## src/rtl/div6by3_seq.sv

```systemverilog
// -----------------------------------------------------------------------------
// div6by3_seq
//
// Sequential restoring divider: the inverse of the 3-bit combinational
// multiplier. It divides an unsigned DW-bit dividend by an unsigned VW-bit
// divisor and produces one quotient bit per clock. The default 6/3 sizing
// matches the multiplier's product/operand widths, so a multiply followed by a
// divide returns the original operands.
//
// Ports
//   clk          in   1    single clock, rising edge
//   rst          in   1    asynchronous, active-high reset
//   start        in   1    request; sampled only while busy is low
//   dividend     in   DW   unsigned dividend, captured on an accepted start
//   divisor      in   VW   unsigned divisor, captured on an accepted start
//   busy         out  1    high while an operation is in progress
//   done         out  1    one-cycle pulse: results valid
//   quotient     out  DW   unsigned quotient, held until the next completion
//   remainder    out  VW   unsigned remainder, held until the next completion
//   div_by_zero  out  1    set with done when divisor was 0, held with results
//
// Handshake: a request is taken at a rising edge where start=1 and busy=0.
// busy rises at that edge and falls at the edge that raises done. done is
// high for exactly one cycle, and busy and done are never high together. A
// start held high during the done cycle is accepted at the next edge. start
// while busy is ignored and the operand ports are not sampled.
//
// Timing: a non-zero divisor gives done in the cycle after edge E0+DW, where
// E0 is the accepting edge. A zero divisor skips the iteration. The FSM stays
// in IDLE and done, with div_by_zero set, follows one clock after E0.
// -----------------------------------------------------------------------------
module div6by3_seq #(
    parameter int DW = 6,
    parameter int VW = 3
) (
    input  logic          clk,
    input  logic          rst,
    input  logic          start,
    input  logic [DW-1:0] dividend,
    input  logic [VW-1:0] divisor,
    output logic          busy,
    output logic          done,
    output logic [DW-1:0] quotient,
    output logic [VW-1:0] remainder,
    output logic          div_by_zero
);

    // Iteration counter: counts 0..DW-1, one step per quotient bit.
    localparam int CW = (DW > 1) ? $clog2(DW) : 1;
    localparam logic [CW-1:0] LAST = CW'(DW - 1);

    typedef enum logic {
        IDLE = 1'b0,
        RUN  = 1'b1
    } state_t;

    state_t state, state_next;

    // Operand and working registers.
    logic [DW-1:0] a_reg;   // dividend, shifted left so the next bit is the MSB
    logic [VW-1:0] b_reg;   // latched divisor
    logic [VW-1:0] r_reg;   // partial remainder between steps
    logic [DW-1:0] q_reg;   // quotient shift register
    logic [CW-1:0] cnt;
    logic          zpend;   // zero-divisor result due at the next edge

    // Combinational control and iteration datapath.
    logic          accept;
    logic          last_step;
    logic [VW:0]   r_shift; // R = {R, next dividend bit}, VW+1 bits wide
    logic          ge;
    logic [VW-1:0] r_sub;
    logic [VW-1:0] r_next;
    logic [DW:0]   q_ext;
    logic [DW-1:0] q_next;

    // ------------------------------------------------------------------
    // FSM: next-state logic.
    // ------------------------------------------------------------------
    always_comb begin
        accept     = 1'b0;
        last_step  = 1'b0;
        state_next = state;

        // busy is checked as well as IDLE, so a pending zero-divisor
        // result (IDLE, busy=1) cannot be overtaken by a new request.
        accept = start && (state == IDLE) && !busy;

        case (state)
            IDLE: begin
                if (accept && (divisor != '0)) begin
                    state_next = RUN;
                end
            end
            RUN: begin
                last_step = (cnt == LAST);
                if (last_step) begin
                    state_next = IDLE;
                end
            end
            default: state_next = IDLE;
        endcase
    end

    // ------------------------------------------------------------------
    // One restoring step.
    // The stored remainder is always below the divisor, so it fits in VW
    // bits. Only the shifted value needs the extra bit, and that bit is used
    // only in the compare. Once the compare passes, the true difference is
    // below the divisor, so a VW-bit subtraction gives the exact result.
    // ------------------------------------------------------------------
    always_comb begin
        r_shift = {r_reg, a_reg[DW-1]};
        ge      = (r_shift >= {1'b0, b_reg});
        r_sub   = r_shift[VW-1:0] - b_reg;
        r_next  = ge ? r_sub : r_shift[VW-1:0];
        // The (DW+1)-bit concatenation also works when DW is 1.
        q_ext   = {q_reg, ge};
        q_next  = q_ext[DW-1:0];
    end

    // ------------------------------------------------------------------
    // FSM: state register.
    // ------------------------------------------------------------------
    always_ff @(posedge clk or posedge rst) begin
        if (rst) begin
            state <= IDLE;
        end else begin
            state <= state_next;
        end
    end

    // ------------------------------------------------------------------
    // Datapath and output registers.
    // quotient, remainder and div_by_zero change only at completion or on
    // reset. The previous result stays visible while a new one is computed.
    // ------------------------------------------------------------------
    always_ff @(posedge clk or posedge rst) begin
        if (rst) begin
            a_reg       <= '0;
            b_reg       <= '0;
            r_reg       <= '0;
            q_reg       <= '0;
            cnt         <= '0;
            zpend       <= 1'b0;
            busy        <= 1'b0;
            done        <= 1'b0;
            quotient    <= '0;
            remainder   <= '0;
            div_by_zero <= 1'b0;
        end else begin
            done <= 1'b0;
            if (accept) begin
                a_reg <= dividend;
                b_reg <= divisor;
                r_reg <= '0;
                q_reg <= '0;
                cnt   <= '0;
                busy  <= 1'b1;
                zpend <= (divisor == '0);
            end else if (zpend) begin
                zpend       <= 1'b0;
                busy        <= 1'b0;
                done        <= 1'b1;
                div_by_zero <= 1'b1;
                quotient    <= '1;
                remainder   <= '0;
            end else if (state == RUN) begin
                r_reg <= r_next;
                q_reg <= q_next;
                a_reg <= a_reg << 1;
                cnt   <= cnt + 1'b1;
                if (last_step) begin
                    busy        <= 1'b0;
                    done        <= 1'b1;
                    div_by_zero <= 1'b0;
                    quotient    <= q_next;
                    remainder   <= r_next;
                end
            end
        end
    end

endmodule
```

## config.mk

```make
export PLATFORM = ihp-sg13g2
export DESIGN_NAME = div6by3_seq
export DESIGN_NICKNAME = d
export VERILOG_FILES = /design/src/rtl/div6by3_seq.sv
export SDC_FILE = /design/constraint.sdc
export NUM_CORES = 1
export LEC_CHECK = 0
export BUFFER_PORTS_ARGS = -buffer_cell sg13g2_buf_2
export CELL_PAD_IN_SITES_DETAIL_PLACEMENT = 1
export CELL_PAD_IN_SITES_GLOBAL_PLACEMENT = 2
export CORE_ASPECT_RATIO = 0.6
export CORE_MARGIN = 24
export CORE_UTILIZATION = 34
export DETAILED_ROUTE_END_ITERATION = 8
export PLACE_DENSITY = 0.74
export SKIP_CTS_REPAIR_TIMING = 1
export SLEW_MARGIN = 40
export SYNTH_ARGS = -nofsm -noshare
export SYNTH_HDL_FRONTEND = slang
export SYNTH_SLANG_ARGS = --single-unit
```

## constraint.sdc

```tcl
create_clock -name clk -period 0.9 [get_ports clk]
set_input_delay 0.18 -clock clk [delete_from_list [all_inputs] [get_ports clk]]
set_output_delay 0.18 -clock clk [all_outputs]
set_load 0.1 [all_outputs]
```

Word-level counts from Yosys, hierarchy flattened
Cells that the tools add are included.

word-level totals
  input port bits = 12
  output and inout port bits = 12
  bits in registers = 34

cells by class
  add/subtract/negate cells = 2
  reductions and logical operators = 14
  eq/ne operators = 2
  bitwise gates (word level) = 2
  muxes and demuxes = 33
  order comparisons = 1

operators by type and width
  operator                                                number
  2-to-1 mux 6 bit                                        6
  2-to-1 mux 3 bit                                        10
  2-to-1 mux 5 bit                                        3
  2-to-1 mux 1 bit                                        13
  nonzero test 3 bit                                      3
  nonzero test 2 bit                                      3
  greater-or-equal comparator 4 x 3 -> 1 bit              1
  AND reduction 2 bit                                     2
  adder 3 x 1 -> 3 bit (second input constant)            1
  equality test 3 bit (second input constant)             1
  logical AND 1 bit                                       3
  logical NOT 3 bit                                       1
  AND reduction 3 bit                                     1
  subtractor 3 bit                                        1
  inequality test 2 x 1 -> 1 bit (second input constant)  1
  NOT 1 bit                                               2
  one-hot mux 1 bit (2 select lines)                      1
  logical NOT 1 bit                                       1

Logic depth before layout (Yosys ltp)
Gate-level depths: netlist (run 1).

  word-level depth = 6
  gate-level depth with buffers = 7

Worst setup path after synthesis (run 1)
Ideal clock, no wire load.

  path kind = register -> register
  start point = register busy
  end point = register remainder[1]
  slack = -0.251 ns
  period minus slack after synthesis = 1.151 ns
  library setup time = 0.123 ns
  stages on the path, launching flop included = 7
  arrival = 1.028 ns
  path buffers = 2
  data required time = 0.777 ns
  path through = dfrbpq_1 -> or3_1 -> buf_2 -> a22oi_1 -> buf_4 -> nand2_1 -> nand4_1

between the ends
  cells in the longest elaborated chain, start to end = 4

RTL lines
  item                                  RTL line  RTL
  from (decl)                           41        output logic busy,
  from (signal assigned)                146       busy <= 1'b0;
  from (signal assigned)                159       busy <= 1'b1;
  from (signal assigned)                163       busy <= 1'b0;
  logical NOT 1 bit                     87        accept = start && (state == IDLE) && !busy;
  logical AND 1 bit                     87
  NOT 1 bit (no source line)            --
  AND reduction 3 bit (no source line)  --
  to (signal assigned)                  178       remainder <= r_next;
  to (decl)                             44        output logic [VW-1:0] remainder,

Every way passes these cells.
A chain may end at the register's enable or synchronous reset.

Worst setup path in the final report (run 1)
  start point = register state
  end point = register remainder[2]

between the ends
  cells in the longest elaborated chain, start to end = 5

RTL lines
  item                                      RTL line  RTL
  from (decl)                               57        state_t state, state_next;
  from (signal assigned)                    129       state <= state_next;
  NOT 1 bit                                 --
  logical AND 1 bit (2 in series)           87
  NOT 1 bit (no source line)                --
  AND reduction 3 bit (no source line) (*)  --

Every way passes the cells marked *; elsewhere a longest branch is shown, timed or not.

==> results of run 1 <==
-- placed cells by master, fill, tap and decap left out --
cell,instances
a21o_1,5
a21oi_2,3
a22oi_1,14
and2_1,4
and3_1,1
buf_1,37
buf_2,31
buf_4,11
buf_8,3
dfrbpq_1,28
dfrbpq_2,6
inv_1,24
inv_2,2
mux2_1,4
nand2_1,16
nand2_2,1
nand2b_1,5
nand2b_2,1
nand3_1,12
nand4_1,6
nor2_1,2
nor2_2,3
nor2b_1,2
nor2b_2,2
nor3_1,2
nor4_1,1
o21ai_1,12
or2_1,1
or2_2,1
or3_1,1
or4_1,1
xnor2_1,2
xor2_1,1
-- Yosys cell counts --
cell type	count
dfrbpq_1	34
inv_1	19
nand2_1	17
a22oi_1	14
nand3_1	12
o21ai_1	12
nand2b_1	6
nand4_1	6
a21o_1	5
and2_1	4
buf_2	4
mux2_1	4
nor2_1	4
a21oi_2	2
buf_1	2
nor2b_1	2
nor2b_2	2
nor3_1	2
or2_1	2
xnor2_1	2
a21oi_1	1
and3_1	1
buf_4	1
buf_8	1
inv_2	1
nor2_2	1
nor4_1	1
or3_1	1
or4_1	1
xor2_1	1
-- layout make-up --
class	count	area (sq um)
Timing Repair Buffer	73	650
Inverter	20	112
Sequential cell	34	1680
Clock buffer	9	131
Multi-Input combinational cell	103	1060
Clock inverter	6	32.7
Fill cell	574	4440
-- worst max-delay path, delay by kind of cell (launching register included) --
kind / cells / cell delay (ns)
compound gates: 2 / 0.14
flops: 1 / 0.22
mux: 1 / 0.18
simple gates: 2 / 0.33
-- cells by family after synthesis --
family | share of synthesized area (%)
buffers and inverters | 6.88
XOR/XNOR | 1.50
AO/OA/AOI/OAI | 12.5
flip-flops | 57.4
multiplexers | 2.50
AND/OR/NAND/NOR | 19.3
-- path summary, 6_finish.rpt --
path,depth (start not counted),endpoint,start,slack [ns]
max reg2reg,5,remainder[2],state,-0.09
min reg2reg,2,quotient[5],q_reg[4],0.29
min,3,b_reg[2],divisor[2],0.13
min in group asynchronous,2,a_reg[0],rst,0.23
max in group asynchronous,4,q_reg[2],rst,0.42
max,5,remainder[2],state,-0.09
-- where the power goes --
part	total [mW]	internal, mW	switching [mW]
combinational	2.80	0.994	1.80
clock	0.742	0.386	0.356
sequential	3.18	2.93	0.244
-- stage by stage --
stage / cells / worst slack [ns] / util [%] / cell area [sq um]
after floorplan: 165 / -0.113 / - / 2910
after global placement: 220 / -0.0649 / 41.7 / 3380
after detailed placement: 220 / -0.121 / 41.7 / 3380
after CTS: 235 / -0.129 / 43.7 / 3540
after global routing: 245 / -0.137 / 45.2 / 3660
final: 245 / -0.0939 / 45.2 / 3660
-- layer usage --
layer,vias up,share of wire [%],wire length (um)
Metal5,-,0,0
Metal4,0,0.33,20
Metal3,8,47,2850
Metal2,661,53,3220
Metal1,745,-,-
==> summary.md, run 1 <==
| Metric | Value |
|---|---|
| Nets | 253 |
| Initial core utilization | 35.8% |
| DR iter-0 viols | 77 |
| FMAX | 1010 MHz |
| 1st-pass router iterations | 4 |
| Tapcells | 0 |
| Fin crit period | 0.994 ns |
| Max Fanout on Critical Path | 6 |
| CTS Buffer Depth | 2 |
| Tot Pwr | 6.72 mW |
| # diodes | 0 |
| CTS sink count | 34 |
| Metal4 Use GR | 0% |
| Period utilisation layout | 110% |
| Fraction of layout instances using a drive strength above 1 | 26.1% |
| Max-fanout violation count | 0 |
| Yosys reg bits | 34 |
| WL/cell | 24.9 um |
| Area fraction of the dominant cell type after synthesis | 57.4% |
| Area delta synth->final | 26.2% |
| CP endpoint kind | register |
| Unrepaired setup endpoints after global routing | yes |
| Sequential fraction of the synthesis area | 57.4% |
| Final-report hold violation count | 0 |
| Routability Congestion | 0.491 |
| Max stage delay on crit path | 0.22 ns |
| DR vias/cell | 5.77 |
| Mean area per synthesized cell | 17.6 sq um |
| Rows | 18 |
| Syn nets | 177 |
| Worst-path clk slew | 0.04 ns |
| Worst min-delay path class | in -> reg |
| Leakage | 272 nW |
| Failing checks | setup timing |
| Worst setup SP type | register |
| Vias after detailed routing | 1414 |
| Metal2 usage | 9.61% |
| Die area | 20000 sq um |
| Final hold slack | 0.132 ns |
| Largest net degree at the start of global routing | 9 |
| Pwr per Cell Area | 1830 nW/um^2 |
| Die X | 167 um |
| Max-Cap Viols | 0 |
| Worst IR Drop VDD | 0.0148 V |
| GR peak layer | Metal2 |
| Clock latency on the worst-skew pair | 0.22 ns |
| Clk_skew | 0.00492 ns |
| Root Driver | buf_4 |
| CP required | 1.01 ns |
| Synth warn | 1 |
| Fin worst setup slack | -0.0939 ns |
| Initial antenna violation count | 0 |
| Core Area | 8100 sq um |
| Drc violations | 0 |
| Final setup violation count | 11 |
| Crit-path cells | nor2b_2 -> nand4_1 -> mux2_1 -> a21oi_2 -> a21o_1 |
| GRT overflow | 0 |
| Total wire length | 6.09 mm |
| Max Slew Vio Count | 0 |
| Num ports | 24 |
| CTS H-tree lvls | 3 |
| Slowest cell on crit path | dfrbpq_2 |
| Inserted Clock Buffers | 9 |
| Routed Antenna Nets | 0 |
| Vias in the first global route | 1548 |
| Mapped Cells | 165 |
| CP arrival | 1.10 ns |
| Metal3 GRT Util | 7.27% |
| Post-Syn Area | 2900 sq um |
| IO Port Bufs | 23 |
| Area leader, netlist | dfrbpq_1 |
| Global-route wire length before repair | 9.40 mm |
| GRT Overall Usage | 4.15% |
| Die Ht | 120 um |
| HPWL after DPL | 4.74 mm |
| Yosys cell types | 30 |
| Worst Tran Pin Value | 0.221 ns |
| Status | complete, but fails checks |
| Largest cells by area after synthesis | dfrbpq_1 (57%), a22oi_1 (5.2%), nand2_1 (4.3%) |
| Setup TNS Final | -0.443 ns |
| Critical path type | reg -> reg |
| Max-slew headroom | 91.2% |
| CTS tree | built |
Power figures use the tool's default switching activity.
==> inputs of run 2 (changes only) <==
==> constraint.sdc (replaced) <==
create_clock -name clk -period 0.9 [get_ports clk]
set_input_delay 0.045 -clock clk [delete_from_list [all_inputs] [get_ports clk]]
set_output_delay 0.045 -clock clk [all_outputs]
set_load 0.1 [all_outputs]
==> summary.md, run 2 (synthesis gave the netlist of run 1 again) <==
| Metric | Value |
|---|---|
| Vias in the first global route | 1551 (+0.19%) |
| Fin worst setup slack | -0.0640 ns (+0.0299 ns) |
| Die area | 20000 sq um (unchanged) |
| Core Area | 8100 sq um (unchanged) |
| Worst setup SP type | register |
| Fraction of layout instances using a drive strength above 1 | 28.5% (+2.3 points) |
| Final hold slack | 0.0170 ns (-0.115 ns) |
| Worst-path clk slew | 0.04 ns (about the same) |
| Tot Pwr | 6.85 mW (+2.0%) |
| Period utilisation layout | 107% (-3.3 points) |
| GRT Overall Usage | 4.35% (+0.20 points) |
| Area delta synth->final | 29.3% |
| Metal2 usage | 10.0% (+0.41 points) |
| FMAX | 1040 MHz (+3.1%) |
| CTS tree | built |
| Nets | 253 (unchanged) |
| GR peak layer | Metal2 |
| Max-slew headroom | 91.3% (+0.12 points) |
| CP arrival | 1.08 ns (-0.02 ns) |
| Drc violations | 0 (unchanged) |
| Largest net degree at the start of global routing | 9 (unchanged) |
| Max Slew Vio Count | 0 (unchanged) |
| GRT overflow | 0 (unchanged) |
| Clk_skew | 0.00619 ns (+0.00126 ns) |
| Metal4 Use GR | 0% (unchanged) |
| Pwr per Cell Area | 1830 nW/um^2 (-0.45%) |
| Total wire length | 6.39 mm (+4.9%) |
| Worst min-delay path class | in -> reg |
| Metal3 GRT Util | 7.65% (+0.38 points) |
| Initial core utilization | 35.8% (unchanged) |
| R2R depth | 6 (+1) |
| DR vias/cell | 5.80 (+0.58%) |
| Worst IR Drop VDD | 0.0137 V (-7.9%) |
| Routed Antenna Nets | 0 (unchanged) |
| Root Driver | buf_4 |
| Num ports | 24 (unchanged) |
| WL/cell | 26.0 um (+4.5%) |
| Worst Tran Pin Value | 0.218 ns (-0.00311 ns) |
| HPWL after DPL | 4.75 mm (+0.31%) |
| Failing checks | setup timing |
| Leakage | 271 nW (-0.49%) |
| CTS H-tree lvls | 3 (unchanged) |
| Dpl cell area | 3330 sq um (-1.4%) |
| Filler cell count | 564 (-1.7%) |
| Die Ht | 120 um (unchanged) |
| CTS sink count | 34 (unchanged) |
| Max-Cap Viols | 0 (unchanged) |
| CP required | 1.01 ns (about the same) |
| Reg area | 1680 sq um (+0.11%) |
| Final-report hold violation count | 0 (unchanged) |
| Max Fanout on Critical Path | 4 (-2) |
| Status | complete, but fails checks |
| Fin crit period | 0.964 ns (-0.0299 ns) |
| Routability Congestion | 0.484 (-1.4%) |
| Inserted Clock Buffers | 9 (unchanged) |
| Unrepaired setup endpoints after global routing | yes |
| Rows | 18 (unchanged) |
| Max-fanout violation count | 0 (unchanged) |
| Global-route wire length before repair | 9.62 mm (+2.3%) |
| IO Port Bufs | 23 (unchanged) |
| Commonest non-fill, non-tap cell in the layout | buf_2 |
| # diodes | 0 (unchanged) |
| 1st-pass router iterations | 4 (unchanged) |
| Worst hold stages | 2 (-1) |
| DR iter-0 viols | 68 (-12%) |
| Clock latency on the worst-skew pair | 0.23 ns (about the same) |
| CP endpoint kind | register |
| Tapcells | 0 (unchanged) |
| Initial antenna violation count | 0 (unchanged) |
| Critical path type | reg -> reg |
| Area of the multi-input gates | 1060 sq um (+0.17%) |
| Die X | 167 um (unchanged) |
| CTS Buffer Depth | 2 (unchanged) |
| Most frequent cells in the layout | buf_2 (34), dfrbpq_1 (27), buf_1 (27), inv_1 (25), nand2_1 (17) |
| Vias after detailed routing | 1428 (+0.99%) |
| Final setup violation count | 12 (+1) |
| Final Instance Area | 3750 sq um (+2.4%) |
-- run 2: changes by cell type in the layout (fill, tap and decap cells not counted), moves of 3 or more --
cell and change:
buf_1 -10, dlygate4sd3_1 +4, buf_2 +3, buf_4 +3
-- run 2: layer usage --
| layer | share of wire (%) | wire length (um) |
|---|---|---|
| Metal5 | 0 | 0 |
| Metal4 | 0.86 | 55 |
| Metal2 | 52 | 3350 |
| Metal3 | 47 | 2990 |
-- run 2: worst paths after layout --
check | start | to | slack [ns]
hold / removal | divisor[1] | b_reg[1] | 0.02
min in group asynchronous | rst | state | 0.15
hold reg to reg | q_reg[3] | q_reg[3] | 0.29
max in group asynchronous | rst | a_reg[4] | 0.50
setup / recovery | b_reg[1] | remainder[2] | -0.06
setup reg to reg | b_reg[1] | remainder[2] | -0.06
-- run 2: critical path, cell delays in order (launching register included) --
cell,delay (ns)
dfrbpq_2,0.20
nand2b_1,0.10
a21oi_2,0.10
buf_4,0.12
mux2_1,0.18
a21oi_1,0.08
a21o_1,0.07
-- run 2: where the power goes --
part / switching, mW / internal, mW
registers: 0.252 / 2.94
logic: 1.80 / 1.07
clock network: 0.387 / 0.398
total: 2.44 / 4.41
-- run 2: area by class of cell --
| cell class | count | share of cell area, % |
|---|---|---|
| clock inverters | 6 | 0.870 |
| inverters | 20 | 2.95 |
| clock buffers | 10 | 3.68 |
| repair buffers | 73 | 19.4 |
| flip-flops and latches | 34 | 44.7 |
| multi-input cells | 103 | 28.3 |
-- run 2: through the flow --
step	instances	TNS, ns	utilization (%)	worst slack (ns)
final	246	-0.327	46.3	-0.0640
after global routing	246	-1.56	46.3	-0.127
after CTS	233	-1.16	43.2	-0.0982
after detailed placement	217	-0.797	41.1	-0.0810
after global placement	217	-0.0394	41.1	-0.0229
after floorplan	165	-0.954	-	-0.113
